## src/rtl/dotprod_seq_ctrl.sv

```systemverilog
// Sequencer and accumulator for a LEN-wide dot-product datapath computing C = A x B.
// Optional: define DOTPROD_SEQ_SATURATE_EN for signed saturating accumulation.
module dotprod_seq_ctrl #(
  parameter int N     = 32,
  parameter int LEN   = 4,
  parameter int DIM_W = 5
) (
  input  logic             clk,
  input  logic             reset_n,
  input  logic             start,
  input  logic [DIM_W-1:0] cfg_m,
  input  logic [DIM_W-1:0] cfg_n,
  input  logic [DIM_W-1:0] cfg_kc,
  output logic             busy,
  output logic             done,
  output logic             err_cfg,
  output logic             rd_en,
  output logic [DIM_W-1:0] rd_row,
  output logic [DIM_W-1:0] rd_col,
  output logic [DIM_W-1:0] rd_chunk,
  input  logic [N-1:0]     dp_result,
  output logic             res_valid,
  input  logic             res_ready,
  output logic [N-1:0]     res_data,
  output logic [DIM_W-1:0] res_row,
  output logic [DIM_W-1:0] res_col
);

  if (LEN < 1) begin : g_bad_len
    $error("LEN must be at least 1");
  end

  typedef enum logic [2:0] {S_IDLE, S_ISSUE, S_DRAIN, S_OUT, S_DONE, S_ERR} state_t;

  localparam logic [DIM_W-1:0] ONE = {{(DIM_W-1){1'b0}}, 1'b1};

  state_t           state_q, state_d;
  logic [DIM_W-1:0] m_q, m_d, n_q, n_d, kc_q, kc_d;
  logic [DIM_W-1:0] r_q, r_d, c_q, c_d, k_q, k_d;
  logic             err_q, err_d;
  logic             vld_p1_q, first_p1_q;
  logic signed [N-1:0] acc_q, acc_d;

`ifdef DOTPROD_SEQ_SATURATE_EN
  localparam logic signed [N-1:0] ACC_MAX = {1'b0, {(N-1){1'b1}}};
  localparam logic signed [N-1:0] ACC_MIN = {1'b1, {(N-1){1'b0}}};

  logic clamp_q, clamp_d;

  // Returns {overflow, clamped sum}.
  function automatic logic [N:0] sat_add(input logic signed [N-1:0] a,
                                         input logic signed [N-1:0] b);
    logic signed [N-1:0] s;
    logic                ovf;
    s   = a + b;
    ovf = (a[N-1] == b[N-1]) && (s[N-1] != a[N-1]);
    if (ovf) s = a[N-1] ? ACC_MIN : ACC_MAX;
    return {ovf, s};
  endfunction

  always_comb begin
    acc_d   = acc_q;
    clamp_d = clamp_q;
    if (vld_p1_q) begin
      if (first_p1_q) begin
        acc_d   = $signed(dp_result);
        clamp_d = 1'b0;
      end else if (!clamp_q) begin
        {clamp_d, acc_d} = sat_add(acc_q, $signed(dp_result));
      end
    end
  end

  always_ff @(posedge clk or negedge reset_n) begin
    if (!reset_n) clamp_q <= 1'b0;
    else          clamp_q <= clamp_d;
  end
`else
  function automatic logic signed [N-1:0] wrap_add(input logic signed [N-1:0] a,
                                                   input logic signed [N-1:0] b);
    return a + b;
  endfunction

  always_comb begin
    acc_d = acc_q;
    if (vld_p1_q) acc_d = first_p1_q ? $signed(dp_result) : wrap_add(acc_q, $signed(dp_result));
  end
`endif

  always_comb begin
    state_d   = state_q;
    m_d       = m_q;
    n_d       = n_q;
    kc_d      = kc_q;
    r_d       = r_q;
    c_d       = c_q;
    k_d       = k_q;
    err_d     = err_q;
    rd_en     = 1'b0;
    res_valid = 1'b0;
    done      = 1'b0;
    case (state_q)
      S_IDLE: begin
        if (start) begin
          m_d   = cfg_m;
          n_d   = cfg_n;
          kc_d  = cfg_kc;
          err_d = 1'b0;
          if (cfg_m == '0 || cfg_n == '0 || cfg_kc == '0) begin
            err_d   = 1'b1;
            state_d = S_ERR;
          end else begin
            r_d     = '0;
            c_d     = '0;
            k_d     = '0;
            state_d = S_ISSUE;
          end
        end
      end
      S_ISSUE: begin
        rd_en = 1'b1;
        if (k_q == kc_q - ONE) begin
          k_d     = '0;
          state_d = S_DRAIN;
        end else begin
          k_d = k_q + ONE;
        end
      end
      S_DRAIN: state_d = S_OUT;
      S_OUT: begin
        res_valid = 1'b1;
        if (res_ready) begin
          if (c_q < n_q - ONE) begin
            c_d     = c_q + ONE;
            state_d = S_ISSUE;
          end else if (r_q < m_q - ONE) begin
            c_d     = '0;
            r_d     = r_q + ONE;
            state_d = S_ISSUE;
          end else begin
            state_d = S_DONE;
          end
        end
      end
      S_DONE: begin
        done    = 1'b1;
        state_d = S_IDLE;
      end
      S_ERR: begin
        done    = 1'b1;
        state_d = S_IDLE;
      end
      default: state_d = S_IDLE;
    endcase
  end

  always_ff @(posedge clk or negedge reset_n) begin
    if (!reset_n) begin
      state_q    <= S_IDLE;
      m_q        <= '0;
      n_q        <= '0;
      kc_q       <= '0;
      r_q        <= '0;
      c_q        <= '0;
      k_q        <= '0;
      err_q      <= 1'b0;
      vld_p1_q   <= 1'b0;
      first_p1_q <= 1'b0;
      acc_q      <= '0;
    end else begin
      state_q    <= state_d;
      m_q        <= m_d;
      n_q        <= n_d;
      kc_q       <= kc_d;
      r_q        <= r_d;
      c_q        <= c_d;
      k_q        <= k_d;
      err_q      <= err_d;
      // p1: read issued last cycle, its dp_result is on the bus now
      vld_p1_q   <= rd_en;
      first_p1_q <= rd_en && (k_q == '0);
      acc_q      <= acc_d;
    end
  end

  assign busy     = (state_q != S_IDLE);
  assign err_cfg  = err_q;
  assign rd_row   = r_q;
  assign rd_col   = c_q;
  assign rd_chunk = k_q;
  assign res_data = acc_q;
  assign res_row  = r_q;
  assign res_col  = c_q;

endmodule

```

## config.mk

```make
export PLATFORM = ihp-sg13g2
export DESIGN_NAME = dotprod_seq_ctrl
export DESIGN_NICKNAME = d
export VERILOG_FILES = /design/src/rtl/dotprod_seq_ctrl.sv
export SDC_FILE = /design/constraint.sdc
export NUM_CORES = 1
export LEC_CHECK = 0
export BUFFER_PORTS_ARGS = -buffer_cell sg13g2_buf_2
export CAP_MARGIN = 10
export CORE_ASPECT_RATIO = 1.1
export CORE_UTILIZATION = 53
export CTS_CLUSTER_SIZE = 5
export DETAILED_ROUTE_END_ITERATION = 8
export HOLD_SLACK_MARGIN = 0.1
export PLACE_DENSITY = 0.76
export SYNTH_ARGS = -nofsm -noshare
export SYNTH_HDL_FRONTEND = slang
export SYNTH_SLANG_ARGS = --single-unit
```

## constraint.sdc

```tcl
create_clock -name clk -period 7.5 [get_ports clk]
set_clock_uncertainty 0.05 [all_clocks]
set_input_delay 1.5 -clock clk [delete_from_list [all_inputs] [get_ports clk]]
set_output_delay 1.5 -clock clk [all_outputs]
set_load 0.1 [all_outputs]
```

## ihp-sg13g2_excerpts/config.mk

```make
# Some lines of ihp-sg13g2/config.mk
# A value set with ?= is a default, which the design's own settings replace.
export DONT_USE_CELLS += \
sg13g2_lgcp_1 \
sg13g2_sighold \
sg13g2_slgcp_1 \
sg13g2_dfrbp_2
export CORE_MARGIN ?= 17.5
export PLACE_DENSITY ?= 0.65
export MIN_ROUTING_LAYER    ?= Metal2
export MAX_ROUTING_LAYER    ?= Metal5
```

## ihp-sg13g2_excerpts/tech.lef

```lef
# Some lines of ihp-sg13g2/lef/sg13g2_tech.lef
LAYER Metal2
  TYPE ROUTING ;
  DIRECTION VERTICAL ;
  PITCH 0.48 ;
  WIDTH 0.20 ;
END Metal2
LAYER Metal3
  TYPE ROUTING ;
  DIRECTION HORIZONTAL ;
  PITCH 0.42 ;
  WIDTH 0.20 ;
END Metal3
LAYER Metal4
  TYPE ROUTING ;
  DIRECTION VERTICAL ;
  PITCH 0.48 ;
  WIDTH 0.20 ;
END Metal4
LAYER Metal5
  TYPE ROUTING ;
  DIRECTION HORIZONTAL ;
  PITCH 0.42 ;
  WIDTH 0.20 ;
END Metal5
# Some lines of ihp-sg13g2/lef/sg13g2_stdcell.lef
SITE CoreSite
  CLASS CORE ;
  SIZE 0.48 BY 3.78 ;
END CoreSite
```

## ihp-sg13g2_excerpts/setRC.tcl

```tcl
# Some lines of ihp-sg13g2/setRC.tcl
# kohm/um and pF/um, for estimates until the routed wires are extracted.
set_layer_rc -layer Metal2 -resistance 2.53519E-03 -capacitance 1.69121E-04
set_layer_rc -layer Metal3 -resistance 1.54329E-03 -capacitance 1.82832E-04
set_layer_rc -layer Metal4 -resistance 6.31424E-04 -capacitance 1.66454E-04
set_layer_rc -layer Metal5 -resistance 6.84051E-04 -capacitance 8.57431E-05
set_wire_rc -signal -resistance 2.07259E-03 -capacitance 1.73072E-04
set_wire_rc -clock -resistance 2.48603E-03 -capacitance 1.44812E-04
```

## ihp-sg13g2_excerpts/cells.lib

```liberty
/* An excerpt, not the whole library; the values are those that the flow read. It holds, for a
   selection of cell families, the type with the most total area after synthesis (run 1). Some cells
   of the worst setup path after synthesis (run 1) are included. Delay tables are given for some
   arcs of that path, cut to the rows and columns near its slews and loads. Of an arc's conditions,
   only those that set its delay on the path are kept. Everything else is left out. */
/* ihp-sg13g2/lib/sg13g2_stdcell_typ_1p20V_25C.lib */
library (sg13g2_stdcell_typ_1p20V_25C) {
  delay_model : table_lookup;
  capacitive_load_unit (1,pf);
  leakage_power_unit : "1pW";
  time_unit : "1ns";
  voltage_unit : "1V";
  nom_temperature : 25;
  nom_voltage : 1.2;
  operating_conditions (sg13g2_stdcell_typ_1p20V_25C) {
    process : 1;
    temperature : 25;
    voltage : 1.2;
  }
  lu_table_template (TIMING_DELAY_7x7ds1) {
    variable_1 : input_net_transition;
    variable_2 : total_output_net_capacitance;
  }
  cell (sg13g2_a21oi_1) {
    area : 9.072;
    cell_leakage_power : 114.477;
    pin (Y) {
      direction : "output";
      function : "!((A1*A2)+B1)";
      max_capacitance : 0.3;
    }
    pin (A1) {
      direction : "input";
      capacitance : 0.00301392;
      rise_capacitance : 0.00298592;
      fall_capacitance : 0.00304192;
    }
    pin (A2) {
      direction : "input";
      capacitance : 0.00304949;
      rise_capacitance : 0.00309582;
      fall_capacitance : 0.00300316;
    }
    pin (B1) {
      direction : "input";
      capacitance : 0.00287829;
      rise_capacitance : 0.0029488;
      fall_capacitance : 0.00280779;
    }
  }
  cell (sg13g2_a221oi_1) {
    area : 14.5152;
    pin (Y) {
      direction : "output";
      function : "!((A1*A2)+(B1*B2)+C1)";
      max_capacitance : 0.3;
      timing () {
        related_pin : "A2";
        timing_sense : negative_unate;
        timing_type : combinational;
        when : "(A1 * B1 * !B2 * !C1)";
        cell_rise (TIMING_DELAY_7x7ds1) {
          index_1 ("0.0186, 0.0966");
          index_2 ("0.001, 0.0234");
          values ( \
            "0.118621, 0.318279", \
            "0.148888, 0.349803" \
          );
        }
      }
    }
    pin (A1) {
      direction : "input";
      capacitance : 0.00296655;
      rise_capacitance : 0.00294125;
      fall_capacitance : 0.00299185;
    }
    pin (A2) {
      direction : "input";
      capacitance : 0.00300247;
      rise_capacitance : 0.00305076;
      fall_capacitance : 0.00295419;
    }
    pin (B1) {
      direction : "input";
      capacitance : 0.00292453;
      rise_capacitance : 0.00291621;
      fall_capacitance : 0.00293285;
    }
    pin (B2) {
      direction : "input";
      capacitance : 0.00302059;
      rise_capacitance : 0.00308525;
      fall_capacitance : 0.00295594;
    }
    pin (C1) {
      direction : "input";
      capacitance : 0.0028559;
      rise_capacitance : 0.00293337;
      fall_capacitance : 0.00277843;
    }
  }
  cell (sg13g2_a22oi_1) {
    area : 10.8486;
    pin (Y) {
      direction : "output";
      function : "!((A1*A2)+(B1*B2))";
      max_capacitance : 0.3;
      timing () {
        related_pin : "A2";
        timing_sense : negative_unate;
        timing_type : combinational;
        when : "(A1 * B1)";
        cell_rise (TIMING_DELAY_7x7ds1) {
          index_1 ("0.0966, 0.174");
          index_2 ("0.001, 0.0234");
          values ( \
            "0.0914372, 0.225951", \
            "0.110246, 0.254308" \
          );
        }
      }
    }
    pin (A1) {
      direction : "input";
      capacitance : 0.00310361;
      rise_capacitance : 0.00308057;
      fall_capacitance : 0.00312665;
    }
    pin (A2) {
      direction : "input";
      capacitance : 0.00309569;
      rise_capacitance : 0.00314706;
      fall_capacitance : 0.00304433;
    }
    pin (B1) {
      direction : "input";
      capacitance : 0.00303787;
      rise_capacitance : 0.00317505;
      fall_capacitance : 0.0029007;
    }
    pin (B2) {
      direction : "input";
      capacitance : 0.00301539;
      rise_capacitance : 0.00307879;
      fall_capacitance : 0.002952;
    }
  }
  cell (sg13g2_buf_8) {
    area : 23.5872;
    pin (X) {
      direction : "output";
      function : "A";
      max_capacitance : 2.4;
      timing () {
        related_pin : "A";
        timing_sense : positive_unate;
        timing_type : combinational;
        cell_rise (TIMING_DELAY_7x7ds1) {
          index_1 ("0.0186, 0.0966, 0.174, 0.3294");
          index_2 ("0.001, 0.1872, 0.312");
          values ( \
            "0.0558704, 0.128711, 0.172578", \
            "0.0936785, 0.167695, 0.211413", \
            "0.118276, 0.194256, 0.23788", \
            "0.153844, 0.234287, 0.277558" \
          );
        }
      }
    }
    pin (A) {
      direction : "input";
      capacitance : 0.00856578;
      rise_capacitance : 0.00870885;
      fall_capacitance : 0.00842272;
    }
  }
  cell (sg13g2_dfrbpq_1) {
    area : 48.9888;
    cell_leakage_power : 510.516;
    pin (Q) {
      direction : "output";
      function : "IQ";
      max_capacitance : 0.3;
    }
    pin (CLK) {
      direction : "input";
      capacitance : 0.00276968;
      rise_capacitance : 0.00296935;
      fall_capacitance : 0.00253673;
    }
    pin (D) {
      direction : "input";
      capacitance : 0.00141962;
      rise_capacitance : 0.00140953;
      fall_capacitance : 0.00142972;
    }
    pin (RESET_B) {
      direction : "input";
      capacitance : 0.00508666;
      rise_capacitance : 0.00509659;
      fall_capacitance : 0.00507838;
    }
    ff (IQ,IQN) {
      clear : "RESET_B'";
      clocked_on : "CLK";
      next_state : "D";
    }
  }
  cell (sg13g2_mux2_1) {
    area : 18.144;
    cell_leakage_power : 246.339;
    pin (X) {
      direction : "output";
      function : "(!S*A0)+(S*A1)";
      max_capacitance : 0.3;
    }
    pin (A0) {
      direction : "input";
      capacitance : 0.00278055;
      rise_capacitance : 0.00282301;
      fall_capacitance : 0.00273808;
    }
    pin (A1) {
      direction : "input";
      capacitance : 0.00288461;
      rise_capacitance : 0.0029269;
      fall_capacitance : 0.00284232;
    }
    pin (S) {
      direction : "input";
      capacitance : 0.00505031;
      rise_capacitance : 0.00509659;
      fall_capacitance : 0.00500403;
    }
  }
  cell (sg13g2_mux2_2) {
    area : 19.9584;
    pin (X) {
      direction : "output";
      function : "(!S*A0)+(S*A1)";
      max_capacitance : 0.6;
      timing () {
        related_pin : "S";
        timing_sense : negative_unate;
        timing_type : combinational;
        when : "(A0 * !A1)";
        cell_fall (TIMING_DELAY_7x7ds1) {
          index_1 ("0.0186, 0.0966");
          index_2 ("0.001, 0.0468");
          values ( \
            "0.15996, 0.238554", \
            "0.193317, 0.272163" \
          );
        }
      }
    }
    pin (A0) {
      direction : "input";
      capacitance : 0.00277208;
      rise_capacitance : 0.00281155;
      fall_capacitance : 0.0027326;
    }
    pin (A1) {
      direction : "input";
      capacitance : 0.00287527;
      rise_capacitance : 0.00291488;
      fall_capacitance : 0.00283566;
    }
    pin (S) {
      direction : "input";
      capacitance : 0.00504218;
      rise_capacitance : 0.0050886;
      fall_capacitance : 0.00499575;
    }
  }
  cell (sg13g2_nand3_1) {
    area : 9.072;
    pin (Y) {
      direction : "output";
      function : "!(A*B*C)";
      max_capacitance : 0.3;
      timing () {
        related_pin : "B";
        timing_sense : negative_unate;
        timing_type : combinational;
        cell_fall (TIMING_DELAY_7x7ds1) {
          index_1 ("0.0186, 0.0966");
          index_2 ("0.001, 0.0234");
          values ( \
            "0.0533148, 0.188643", \
            "0.0793009, 0.223065" \
          );
        }
      }
    }
    pin (A) {
      direction : "input";
      capacitance : 0.00287977;
      rise_capacitance : 0.00291574;
      fall_capacitance : 0.0028438;
    }
    pin (B) {
      direction : "input";
      capacitance : 0.00300949;
      rise_capacitance : 0.00311491;
      fall_capacitance : 0.00290407;
    }
    pin (C) {
      direction : "input";
      capacitance : 0.00297917;
      rise_capacitance : 0.00310025;
      fall_capacitance : 0.00285809;
    }
  }
  cell (sg13g2_nor2_1) {
    area : 7.2576;
    cell_leakage_power : 82.9235;
    pin (Y) {
      direction : "output";
      function : "!(A+B)";
      max_capacitance : 0.3;
    }
    pin (A) {
      direction : "input";
      capacitance : 0.00304068;
      rise_capacitance : 0.00301218;
      fall_capacitance : 0.00306918;
    }
    pin (B) {
      direction : "input";
      capacitance : 0.00291906;
      rise_capacitance : 0.00299277;
      fall_capacitance : 0.00284534;
    }
  }
  cell (sg13g2_nor2b_2) {
    area : 12.7008;
    pin (Y) {
      direction : "output";
      function : "!(A+!B_N)";
      max_capacitance : 0.6;
      timing () {
        related_pin : "B_N";
        timing_sense : positive_unate;
        timing_type : combinational;
        cell_fall (TIMING_DELAY_7x7ds1) {
          index_1 ("0.0966, 0.174");
          index_2 ("0.001, 0.0468");
          values ( \
            "0.10684, 0.167617", \
            "0.131482, 0.193655" \
          );
        }
      }
    }
    pin (A) {
      direction : "input";
      capacitance : 0.00567165;
      rise_capacitance : 0.00582798;
      fall_capacitance : 0.00551533;
    }
    pin (B_N) {
      direction : "input";
      capacitance : 0.00268047;
      rise_capacitance : 0.00272502;
      fall_capacitance : 0.00263592;
    }
  }
  cell (sg13g2_o21ai_1) {
    area : 9.072;
    cell_leakage_power : 126.64;
    pin (Y) {
      direction : "output";
      function : "!((A1+A2)*B1)";
      max_capacitance : 0.3;
    }
    pin (A1) {
      direction : "input";
      capacitance : 0.00337155;
      rise_capacitance : 0.00346418;
      fall_capacitance : 0.00327892;
    }
    pin (A2) {
      direction : "input";
      capacitance : 0.0033406;
      rise_capacitance : 0.00352754;
      fall_capacitance : 0.00315366;
    }
    pin (B1) {
      direction : "input";
      capacitance : 0.00320963;
      rise_capacitance : 0.00329962;
      fall_capacitance : 0.00311964;
    }
  }
  cell (sg13g2_or3_1) {
    area : 12.7008;
    pin (X) {
      direction : "output";
      function : "(A+B+C)";
      max_capacitance : 0.3;
      timing () {
        related_pin : "C";
        timing_sense : positive_unate;
        timing_type : combinational;
        cell_rise (TIMING_DELAY_7x7ds1) {
          index_1 ("0.0966, 0.174");
          index_2 ("0.001, 0.0234");
          values ( \
            "0.0926472, 0.159668", \
            "0.11542, 0.183625" \
          );
        }
      }
    }
    pin (A) {
      direction : "input";
      capacitance : 0.00259423;
      rise_capacitance : 0.00260481;
      fall_capacitance : 0.00258366;
    }
    pin (B) {
      direction : "input";
      capacitance : 0.00252763;
      rise_capacitance : 0.00256438;
      fall_capacitance : 0.00249088;
    }
    pin (C) {
      direction : "input";
      capacitance : 0.00240308;
      rise_capacitance : 0.00249939;
      fall_capacitance : 0.00230678;
    }
  }
}
```

-- The excerpt's cells in the synthesized netlist (run 1)
- cells by type (library cell ; count ; area of all instances (um2)):
    dfrbpq_1 ; 68 ; 3331.2
    o21ai_1 ; 81 ; 734.8
    nor2_1 ; 91 ; 660.4
    a21oi_1 ; 64 ; 580.6
    mux2_1 ; 29 ; 526.2
    a221oi_1 ; 29 ; 420.9
    nand3_1 ; 32 ; 290.3
    a22oi_1 ; 22 ; 238.7
    buf_8 ; 6 ; 141.5
    or3_1 ; 6 ; 76.2
    mux2_2 ; 2 ; 39.9
    nor2b_2 ; 1 ; 12.7
    types not in the excerpt (27) ; 433 ; 4155.0
    total ; 864 ; 11208.5

-- Worst setup path after synthesis (run 1), arc by arc
No wires, ideal clock.
- kind: in2reg
- arrival at the input port: 1.5000 ns
- arcs (library cell ; timing arc ; edge in and out ; input slew (ns) ; load (pF) ; cell delay (ns)):
    a21o_1 ; A1->X ; fall->fall ; 0.0000 ; 0.0030 ; 0.0904
    a221oi_1 ; B2->Y ; fall->rise ; 0.0342 ; 0.0048 ; 0.1475
    or3_1 ; C->X ; rise->rise ; 0.1508 ; 0.0087 ; 0.1319
    buf_8 ; A->X ; rise->rise ; 0.0495 ; 0.0153 ; 0.0765
    nand3_1 ; B->Y ; rise->fall ; 0.0227 ; 0.0118 ; 0.1199
    a22oi_1 ; A2->Y ; fall->rise ; 0.1415 ; 0.0039 ; 0.1202
    buf_4 ; A->X ; rise->rise ; 0.0776 ; 0.0145 ; 0.1136
    or4_2 ; C->X ; rise->rise ; 0.0343 ; 0.0062 ; 0.0898
    nand4_1 ; C->Y ; rise->fall ; 0.0304 ; 0.0113 ; 0.1653
    nor2b_2 ; B_N->Y ; fall->fall ; 0.1589 ; 0.0151 ; 0.1458
    a221oi_1 ; A2->Y ; fall->rise ; 0.0487 ; 0.0087 ; 0.1992
    buf_8 ; A->X ; rise->rise ; 0.1845 ; 0.0326 ; 0.1336
    mux2_2 ; S->X ; rise->fall ; 0.0371 ; 0.0022 ; 0.1700
    nand2b_1 ; A_N->Y ; fall->fall ; 0.0358 ; 0.0026 ; 0.0765
    a21o_1 ; B1->X ; fall->fall ; 0.0351 ; 0.0014 ; 0.0982
- arrival time: 3.3783 ns
- required time: 7.3311 ns
- setup slack: 3.9528 ns

==> results.rst, run 1 <==
.. list-table::
   :header-rows: 1

   * - Metric
     - Value
   * - Status
     - complete, but fails checks
   * - Violated checks
     - fanout limit
   * - Max-Slew Margin vs Limit
     - 78.4%
   * - Routed length per placed instance
     - 22.6 um
   * - Die X-Extent
     - 174 um
   * - Number of design rule violations left after detail routing
     - 0
   * - CTS tree
     - done
   * - Clock tree buffer depth
     - 2
   * - Arrival time of the worst setup path
     - 3.83 ns
   * - Number of primary I/O pins
     - 113
   * - Reg clk slew, reported paths
     - 0.03 ns
   * - Setup_tns
     - 0 ns
   * - Starting utilization of the core area
     - 55.0%
   * - Distinct cell type count after synthesis
     - 39
   * - Total count of hold-check failures in the final report
     - 0
   * - Number of I/O port buffers
     - 112
   * - Leakage
     - 570 nW
   * - Combinational group share of total power
     - 54.3%
   * - Worst VDD drop
     - 0.00275 V
   * - Vias per cell
     - 6.20
   * - Clock share of power
     - 15.9%
   * - HPWL after detailed placement
     - 17.3 mm
   * - Clock Sinks
     - 68
   * - Number of instances in the synthesized netlist
     - 864
   * - Synth Area per Inst
     - 13.0 um^2
   * - Class of the most critical hold timing path
     - reg -> reg
   * - Combinational family with the most area after synthesis
     - simple AND/OR/NAND/NOR gates
   * - Worst setup margin
     - 3.80 ns
   * - Main flop type after synthesis
     - sg13g2_dfrbpq_1
   * - Final core utilization
     - 60.4%
   * - Drt first-iter violations
     - 312
   * - Max Fclk
     - 270 MHz
   * - Count of placed standard cells including taps
     - 940
   * - Post-Place Setup Slack
     - 3.52 ns
   * - Final Instance Count excl. Fillers
     - 969
   * - Fraction of final layout cells sized beyond drive strength 1
     - 15.2%
   * - Period minus WS final
     - 3.70 ns
   * - Final weighted congestion in routability-driven placement
     - 0.528
   * - Syn Nets
     - 915
   * - CTS buffer count
     - 17
   * - Fraction of synthesized cell area taken by the top area cell type
     - 29.7%
   * - Startpoint Class
     - primary input
   * - Area of the die
     - 0.0326 mm^2
   * - Crit path kind
     - in -> reg
   * - Initial antenna violation count
     - 0
   * - Post-synthesis compound-gate area fraction
     - 20.0%
   * - Cell-internal power
     - 1.55 mW
   * - Routed vias
     - 6012
   * - Biggest area consumer among synthesized cells
     - sg13g2_dfrbpq_1
   * - Net Sw Frac
     - 46.1%
   * - Clk Tree Root Cell
     - sg13g2_buf_8
   * - Flop and latch count out of synthesis
     - 68
   * - Fill cell total of the finished layout
     - 1158
   * - First-pass DRT Iterations
     - 4
   * - Cell with the largest stage delay on the worst path
     - sg13g2_a22oi_1
   * - Net switching component of the power
     - 1.32 mW
   * - Number of tap instances
     - 0
   * - Number of gates resized after CTS
     - 0
   * - Synth top area cells
     - sg13g2_dfrbpq_1 30%, sg13g2_o21ai_1 6.6%, sg13g2_nor2_1 5.9%, sg13g2_a21oi_1 5.2%, sg13g2_nor3_1 4.9%
   * - Post-CTS setup buffer count
     - 0
   * - Quantity of hold-fixing buffers added after cts
     - 0
   * - Area added between synthesis and finish
     - 9.73%
   * - Count of synthesis-stage warnings from yosys
     - 1
   * - Setup violations, final
     - 0
   * - Power density over the cells
     - 234 mW/mm^2
   * - Clock Latency Late Sink
     - 0.30 ns
   * - Chip height
     - 188 um
   * - N_diodes
     - 0
   * - Final critical-path share of the clock period
     - 49.4%
   * - Core area
     - 0.0204 mm^2
   * - Gr usage total
     - 9.10%
   * - Row count
     - 39
   * - Max Cap Violations
     - 0
   * - Final layout net count
     - 1010
   * - Share of synthesized cell area in and, or, nand and nor gates
     - 29.5%
   * - Share of cell area taken by muxes after synthesis
     - 5.05%
   * - Global-route wire length before repair
     - 35.8 mm
   * - Largest incremental delay on the critical path
     - 0.26 ns
   * - Pin count of the biggest net entering global routing
     - 17
   * - Kind of end point of the critical path
     - register
   * - Cell-by-cell listing of the critical path
     - buf_2 -> a21o_1 -> a221oi_1 -> or3_1 -> nand3_1 -> a22oi_1 -> or4_2 -> nand4_1 -> nor2b_2 -> a221oi_1 -> buf_1 -> mux2_2 -> nand2b_1 -> a21o_1
   * - Detailed-route wire length
     - 21.9 mm
   * - Parity-gate share of the synthesized area counting xor and xnor cells
     - 2.46%
   * - Aggregate global routing overflow
     - 0
   * - RSZ-0062 raised after global routing
     - false
   * - Cell with the most instances after synthesis
     - sg13g2_nor2_1
   * - Synth cell count leaders
     - 91 x sg13g2_nor2_1, 81 x sg13g2_o21ai_1, 68 x sg13g2_dfrbpq_1, 67 x sg13g2_buf_1
   * - Netlist Area Pre-Place
     - 0.0112 mm^2
   * - Vias in the first global route
     - 5799
   * - CTS HTree Levels
     - 4
   * - Pins over their fanout limit
     - 1
   * - Largest driver fanout on the critical path
     - 8
   * - Worst-Margin Slew
     - 0.542 ns
   * - Number of nets with antenna violations after routing
     - 0
   * - Final Max Slew Viols
     - 0
   * - Relative contribution of sequential cells to total power
     - 29.8%
   * - Sequential-to-total area share from yosys stat
     - 29.7%
   * - Required arrival time at the worst endpoint
     - 7.63 ns
==> path summary, 6_finish.rpt <==
path	startpoint	end	slack (ns)	cells past startpoint
max in group asynchronous	reset_n	res_data[5]	5.19	4
setup / recovery	dp_result[0]	res_data[18]	3.80	14
setup reg to reg	res_data[1]	res_data[18]	4.83	13
hold / removal	err_cfg	err_cfg	0.24	2
hold reg to reg	err_cfg	err_cfg	0.24	2
min in group asynchronous	reset_n	kc_q[3]	1.40	1
==> sequential cells by signal, summed over array words and instances, names as in the netlist <==
| register | flops |
|---|---|
| rd_chunk | 5 |
| err_cfg | 1 |
| kc_q | 5 |
| first_p1_q | 1 |
| rd_col | 5 |
| n_q | 5 |
| vld_p1_q | 1 |
| res_data | 32 |
| state_q | 3 |
| m_q | 5 |
| rd_row | 5 |
==> metrics by stage <==
stage / total power, mW / hold slack (ns) / cell area (um^2)
after global placement: 2.40 / 0.233 / 11500
after detailed placement: 2.42 / 0.240 / 11500
after CTS: 2.89 / 0.245 / 12300
after global routing: 3.06 / 0.269 / 12300
after floorplan: 2.22 / 0.220 / 11200
final: 2.88 / 0.243 / 12300
==> routing by layer <==
layer	vias up	share of wire (%)	wire, um	global-route usage [%]
Metal1	3218	-	-	-
Metal2	2682	54	11800	23.7
Metal3	110	43	9390	13.9
Metal4	2	3.3	713	0
Metal5	-	0.046	10	0
==> logic make-up (layout without fill, tap and decap cells) <==
group	Yosys count	after routing
buf+inv	153	258
flops	68	68
xor+xnor	19	19
simple gates	376	376
mux	31	31
compound gates	217	217
==> cells in the final DEF, fill, tap and decap left out, drive strengths merged <==
cell,synthesis,final
xnor2,12,12
a21o,18,18
a21oi,67,67
and3,7,7
and2,26,26
mux2,31,31
nand2,64,64
a221oi,29,29
nand3,32,32
nand2b,18,18
a22oi,22,22
nor4,6,6
o21ai,81,81
nor2b,20,20
or4,5,5
nand4,7,7
or3,6,6
inv,62,74
and4,1,1
or2,17,17
dfrbpq,68,68
xor2,7,7
nor3,61,61
nand3b,13,13
buf,91,184
nor2,93,93
==> power groups by stage <==
stage	combinational (mW)	clock, mW	sequential (mW)
floorplan	1.04	0	1.18
detailed placement	1.55	0	0.860
CTS	1.56	0.465	0.857
global placement	1.54	0	0.858
global route	1.70	0.480	0.881
finish	1.56	0.457	0.856
==> worst max-delay path, delay by kind of cell <==
family	cells	cell delay, ns
muxes	1	0.21
buffers and inverters	2	0.29
and+or+nand+nor	6	0.98
AOI/OAI and AO/OA	5	0.83
==> cell type report <==
type,count,area [um^2],share of cell area [%]
clock buffers,17,749,6.09
clock inverters,12,65.3,0.531
inverters,62,345,2.80
multi-input cells,643,6390,52.0
flip-flops and latches,68,3330,27.1
repair buffers,167,1420,11.5
No activity file was read; power rests on OpenSTA's default activity.
==> run 2: changes to the inputs <==
ABC_AREA = 1   (was not set)
CORE_UTILIZATION = 50   (was 53)
PLACE_DENSITY = 0.78   (was 0.76)
clock period = 3.3 ns   (was 7.5 ns; I/O delays follow)
==> run 2 against run 1 <==
  * The run ends with fanout limit, setup timing unresolved
  * Critical endpoint is now res_data[13]
  * Sequential cell count stayed put
  * Cell count is 0.72% higher
  * Synthesized cell count is 27% lower
  * Wire length is 2.2% higher
  * Setup slack worse by 4.4 ns
  * Largest power group unchanged
  * Final area is 10% lower
  * Largest cell class unchanged
  * Hold slack better by 0.0075 ns
==> results.rst, run 2 <==
.. list-table::
   :header-rows: 1

   * - Metric
     - Value
   * - Detailed-route wire length
     - 22.4 mm
   * - Fill cell total of the finished layout
     - 710
   * - Drt first-iter violations
     - 496
   * - Cell with the most instances after synthesis
     - sg13g2_nand2_1
   * - Initial antenna violation count
     - 0
   * - Count of placed standard cells including taps
     - 801
   * - Placed inst area
     - 0.00947 mm^2
   * - CTS HTree Levels
     - 4
   * - RSZ-0062 raised after global routing
     - true
   * - Flop and latch count out of synthesis
     - 68
   * - Netlist Area Pre-Place
     - 0.00803 mm^2
   * - Post-Place Setup Slack
     - -0.465 ns
   * - Clk Tree Root Cell
     - sg13g2_buf_4
   * - Main flop type after synthesis
     - sg13g2_dfrbpq_1
   * - Syn Nets
     - 682
   * - Clock tree buffer depth
     - 2
   * - Leakage
     - 357 nW
   * - Most Frequent Cell on Critical Path
     - sg13g2_buf_1
   * - Worst slack on hold paths
     - 0.250 ns
   * - Sequential-to-total area share from yosys stat
     - 41.5%
   * - Worst VDD drop
     - 0.00969 V
   * - Setup violations, final
     - 10
   * - Power density over the cells
     - 547 mW/mm^2
   * - Clock Sinks
     - 68
   * - Number of design rule violations left after detail routing
     - 0
   * - Routed vias
     - 5784
   * - HPWL after detailed placement
     - 13.8 mm
   * - Number of nets with antenna violations after routing
     - 0
   * - Pin count of the biggest net entering global routing
     - 17
   * - Fraction of final layout cells sized beyond drive strength 1
     - 16.6%
   * - Biggest area consumer among synthesized cells
     - sg13g2_dfrbpq_1
   * - Fraction of synthesized cell area taken by the top area cell type
     - 41.5%
   * - Final Max Slew Viols
     - 0
   * - Max Cap Violations
     - 0
   * - Crit path kind
     - in -> reg
   * - Number of primary I/O pins
     - 113
   * - Routed length per placed instance
     - 23.0 um
   * - Clock Latency Late Sink
     - 0.33 ns
   * - Setup_tns
     - -3.75 ns
   * - First-pass DRT Iterations
     - 4
   * - Max-Slew Margin vs Limit
     - 85.2%
   * - Arrival time of the worst setup path
     - 4.08 ns
   * - Global-route wire length before repair
     - 34.9 mm
   * - Number of instances in the synthesized netlist
     - 631
   * - Final critical-path share of the clock period
     - 119%
   * - Cell with the largest stage delay on the worst path
     - sg13g2_nand3_1
   * - Number of tap instances
     - 0
   * - Area of the die
     - 0.0262 mm^2
   * - Vias per cell
     - 5.93
   * - Violated checks
     - fanout limit, setup timing
   * - Core area
     - 0.0155 mm^2
   * - Worst-Margin Slew
     - 0.370 ns
   * - Reg clk slew, reported paths
     - 0.03 ns
   * - Worst setup margin
     - -0.630 ns
   * - Final Instance Count excl. Fillers
     - 976
   * - Area added between synthesis and finish
     - 37.8%
   * - Total power consumption of the routed design
     - 6.05 mW
   * - Kind of end point of the critical path
     - register
   * - Period minus WS final
     - 3.93 ns
   * - Total count of hold-check failures in the final report
     - 0
   * - Final weighted congestion in routability-driven placement
     - 0.556
   * - N_diodes
     - 0
   * - Required arrival time at the worst endpoint
     - 3.45 ns
   * - Startpoint Class
     - primary input
   * - Count of synthesis-stage warnings from yosys
     - 1
   * - Number of I/O port buffers
     - 112
   * - Commonest non-fill, non-tap cell in the layout
     - sg13g2_buf_1
   * - Pins over their fanout limit
     - 1
   * - Chip height
     - 168 um
   * - Final core utilization
     - 71.5%
   * - Largest incremental delay on the critical path
     - 0.18 ns
   * - CTS tree
     - done
   * - Synth Area per Inst
     - 12.7 um^2
   * - Die X-Extent
     - 156 um
   * - Largest driver fanout on the critical path
     - 3
   * - Aggregate global routing overflow
     - 0
   * - Post-route cell area
     - 0.0111 mm^2
   * - Number of flip-flops under the largest register name
     - 32
   * - Gr usage total
     - 11.5%
   * - Vias in the first global route
     - 5505
   * - Synth top area cells
     - sg13g2_dfrbpq_1 41%, sg13g2_nand2_1 14%, sg13g2_inv_1 5.8%, sg13g2_o21ai_1 5.1%, sg13g2_a22oi_1 4.7%
   * - Row count
     - 34
   * - Final layout net count
     - 1017
   * - CTS buffer count
     - 17
   * - Synth cell count leaders
     - 153 x sg13g2_nand2_1, 85 x sg13g2_inv_1, 68 x sg13g2_dfrbpq_1, 45 x sg13g2_o21ai_1
   * - Max Fclk
     - 254 MHz
   * - Most frequent cells in the layout
     - 220 x sg13g2_buf_1, 150 x sg13g2_nand2_1, 115 x sg13g2_buf_2
   * - Starting utilization of the core area
     - 51.9%
   * - Class of the most critical hold timing path
     - reg -> reg
   * - Distinct cell type count after synthesis
     - 24
   * - Status
     - complete, but fails checks
run 2: worst max-delay path, delay by kind of cell:
kind | cells | cell delay, ns
buffers and inverters | 27 | 1.92
AO/OA/AOI/OAI | 3 | 0.29
AND/OR/NAND/NOR | 13 | 1.21
run 2: repair_timing:
| item | 4_1_cts | 5_1_grt |
|---|---|---|
| pin swaps | 4 | 8 |
| gates resized for setup | 4 | 8 |
| gates cloned | 0 | 0 |
| hold buffers | 0 | 0 |
| endpoints found under the setup margin | 2 | 13 |
| setup buffers | 148 | 46 |
| endpoints found under the hold margin | 0 | 0 |
run 2: worst paths after layout:
check / from / endpoint / slack, ns / cells after the start
setup / recovery: dp_result[0] / res_data[13] / -0.63 / 43
hold / removal: kc_q[4] / kc_q[4] / 0.25 / 2
setup reg to reg: res_data[1] / res_data[13] / -0.52 / 42
hold reg to reg: kc_q[4] / kc_q[4] / 0.25 / 2
max in group asynchronous: reset_n / res_data[11] / 1.91 / 4
min in group asynchronous: reset_n / res_data[27] / 0.52 / 1
run 2: area by class of cell:
class	instances	area, um^2	area share, %
multi-input cells	457	4110	37.1
flip-flops and latches	68	3330	30.1
repair buffers	337	2710	24.5
inverters	85	463	4.18
clock buffers	17	392	3.54
clock inverters	12	65.3	0.590
run 2: kinds of logic (layout without fill, tap and decap cells):
logic type | Yosys count | after routing | synth area share [%]
compound gates | 117 | 117 | 14.1
xor+xnor | 17 | 17 | 3.07
buf+inv | 106 | 451 | 7.66
flops | 68 | 68 | 41.5
mux | 6 | 6 | 1.36
simple gates | 317 | 317 | 32.4
run 2: report_power, final:
group / internal, mW / switching [mW]
Sequential: 1.66 / 0.237
Combinational: 1.13 / 2.41
Clock: 0.376 / 0.245
Total: 3.16 / 2.89
run 2: layer usage:
| layer | up-vias | share of wire (%) | wire [um] | GRT usage (%) |
|---|---|---|---|---|
| Metal1 | 2776 | - | - | - |
| Metal2 | 2577 | 49 | 10900 | 30.0 |
| Metal3 | 431 | 38 | 8570 | 15.6 |
| Metal4 | 0 | 13 | 2960 | 2.19 |
| Metal5 | - | 0 | 0 | 0 |
==> run 3: changes to the inputs <==
ABC_AREA = not set   (was 1)
CORE_UTILIZATION = 53   (was 50)
PLACE_DENSITY = 0.79   (was 0.78)
==> run 3 against run 2 <==
  * The flow finishes with violations (fanout limit)
  * Cell count decreased by 0.41%
  * Power grew 8.5%
  * Count of clock-buffer cells in the layout did not move
  * Critical path depth decreased by 29
  * Die area increased by 24%
  * Combinational power is essentially flat
  * Wire length rose by 0.42%
  * Final area up 11%
  * Non-clock buffer count is 167 lower
  * Sequential share of layout area fell by 3.1 points
  * Register-to-register slack better by 1.2 ns
  * Global-route usage down 2.2 points
  * Critical path type unchanged
  * Critical endpoint is now res_data[18]
  * Largest cell class unchanged
  * Largest power group unchanged
==> results.rst, run 3 (synthesis gave the netlist of run 1 again) <==
.. list-table::
   :header-rows: 1

   * - Metric
     - Value
   * - Max Cap Violations
     - 0
   * - Kind of cell with the highest combined delay on the critical path
     - simple AND/OR/NAND/NOR gates
   * - Required arrival time at the worst endpoint
     - 3.42 ns
   * - Setup_tns
     - 0 ns
   * - Drt first-iter violations
     - 314
   * - Pins over their fanout limit
     - 1
   * - Reg clk slew, reported paths
     - 0.03 ns
   * - Final Max Slew Viols
     - 0
   * - Placed inst area
     - 0.0115 mm^2
   * - CTS HTree Levels
     - 4
   * - N_diodes
     - 0
   * - Max Fclk
     - 349 MHz
   * - Number of flip-flops under the largest register name
     - 32
   * - Vias in the first global route
     - 6003
   * - Post-CTS setup buffer count
     - 0
   * - HPWL after detailed placement
     - 17.4 mm
   * - Class of the most critical hold timing path
     - reg -> reg
   * - Area added between synthesis and finish
     - 9.92%
   * - Detailed-route wire length
     - 22.5 mm
   * - Routed vias
     - 6088
   * - Violated checks
     - fanout limit
   * - Clock Latency Late Sink
     - 0.30 ns
   * - Arrival time of the worst setup path
     - 2.99 ns
   * - Cell with the largest stage delay on the worst path
     - sg13g2_a22oi_1
   * - Final layout net count
     - 1013
   * - Number of design rule violations left after detail routing
     - 0
   * - Pin count of the biggest net entering global routing
     - 17
   * - Count of placed standard cells including taps
     - 943
   * - Post-Place Setup Slack
     - 0.216 ns
   * - Cell-by-cell listing of the critical path
     - buf_2 -> a21o_1 -> a221oi_1 -> or3_1 -> nand3_1 -> a22oi_1 -> or4_2 -> nand4_1 -> nor2b_2 -> a221oi_1 -> buf_1 -> mux2_2 -> nand2b_1 -> a21o_1
   * - Gr usage total
     - 9.29%
   * - Period minus WS final
     - 2.86 ns
   * - Final Instance Count excl. Fillers
     - 972
   * - CTS tree
     - done
   * - Clock Sinks
     - 68
   * - RSZ-0062 raised after global routing
     - false
   * - Worst setup margin
     - 0.439 ns
   * - Status
     - complete, but fails checks
   * - Core area
     - 0.0204 mm^2
   * - Metal2 Routed Length
     - 11.7 mm
   * - Metal3 WL post-DR
     - 10.1 mm
   * - Number of tap instances
     - 0
   * - Initial antenna violation count
     - 0
   * - CTS buffer count
     - 17
   * - Final core utilization
     - 60.5%
   * - Leakage
     - 568 nW
   * - Post-route cell area
     - 0.0123 mm^2
   * - First-pass DRT Iterations
     - 4
   * - Die X-Extent
     - 174 um
   * - Power density over the cells
     - 533 mW/mm^2
   * - Crit path kind
     - in -> reg
   * - Total power consumption of the routed design
     - 6.57 mW
   * - Quantity of hold-fixing buffers added after cts
     - 0
   * - Clk Tree Root Cell
     - sg13g2_buf_8
   * - Kind of end point of the critical path
     - register
   * - Number of I/O port buffers
     - 112
   * - Worst-Margin Slew
     - 0.546 ns
   * - Largest driver fanout on the critical path
     - 6
   * - Most frequent cells in the layout
     - 112 x sg13g2_buf_2, 91 x sg13g2_nor2_1, 81 x sg13g2_o21ai_1
   * - Commonest non-fill, non-tap cell in the layout
     - sg13g2_buf_2
   * - Startpoint Class
     - primary input
   * - Chip height
     - 188 um
   * - Aggregate global routing overflow
     - 0
   * - Routed length per placed instance
     - 23.2 um
   * - Final weighted congestion in routability-driven placement
     - 0.543
   * - Final critical-path share of the clock period
     - 86.7%
   * - Max-Slew Margin vs Limit
     - 78.2%
   * - Row count
     - 39
   * - Worst VDD drop
     - 0.00710 V
   * - Total count of hold-check failures in the final report
     - 0
   * - Largest incremental delay on the critical path
     - 0.26 ns
   * - Area of the die
     - 0.0326 mm^2
   * - Number of gates resized after CTS
     - 0
   * - Number of nets with antenna violations after routing
     - 0
   * - Vias per cell
     - 6.26
   * - Setup violations, final
     - 0
   * - Metal4 wire len
     - 724 um
   * - Fraction of final layout cells sized beyond drive strength 1
     - 15.1%
   * - Number of buffers and inverters on the critical path
     - 2
   * - Reg-to-reg slack, setup
     - 0.64 ns
   * - Starting utilization of the core area
     - 55.0%
   * - Clock tree buffer depth
     - 2
   * - Global-route wire length before repair
     - 36.5 mm
   * - Number of primary I/O pins
     - 113
   * - Worst slack on hold paths
     - 0.241 ns
-- run 3: final timing paths --
check,to,cells after the start,start
min in group asynchronous,kc_q[4],1,reset_n
worst min register to register,kc_q[4],2,kc_q[4]
worst max register to register,res_data[18],13,res_data[0]
max in group asynchronous,res_data[3],4,reset_n
worst min-delay path,kc_q[4],2,kc_q[4]
worst max-delay path,res_data[18],14,dp_result[0]
-- run 3: worst min-delay path, stage by stage, from the launching register on --
cell,delay (ns)
sg13g2_dfrbpq_1,0.18
sg13g2_nand2_1,0.04
sg13g2_o21ai_1,0.04
-- run 3: area by class of cell --
class / instances / area [um^2]
inverters: 62 / 345
clock inverters: 12 / 65.3
repair buffers: 170 / 1440
flip-flops and latches: 68 / 3330
multi-input cells: 643 / 6390
fillers: 1164 / 8060
clock buffers: 17 / 749
-- run 3: layer usage --
layer	share of wire [%]	vias to the layer above	GRT usage (%)
Metal1	-	3224	-
Metal2	52	2740	23.4
Metal3	45	124	14.7
Metal4	3.2	0	0.0961
Metal5	0	-	0
-- run 3: where the power goes --
group / internal [mW] / total, mW / switching [mW]
Sequential: 1.65 / 1.97 / 0.318
Clock: 0.735 / 1.06 / 0.321
Combinational: 1.14 / 3.55 / 2.40
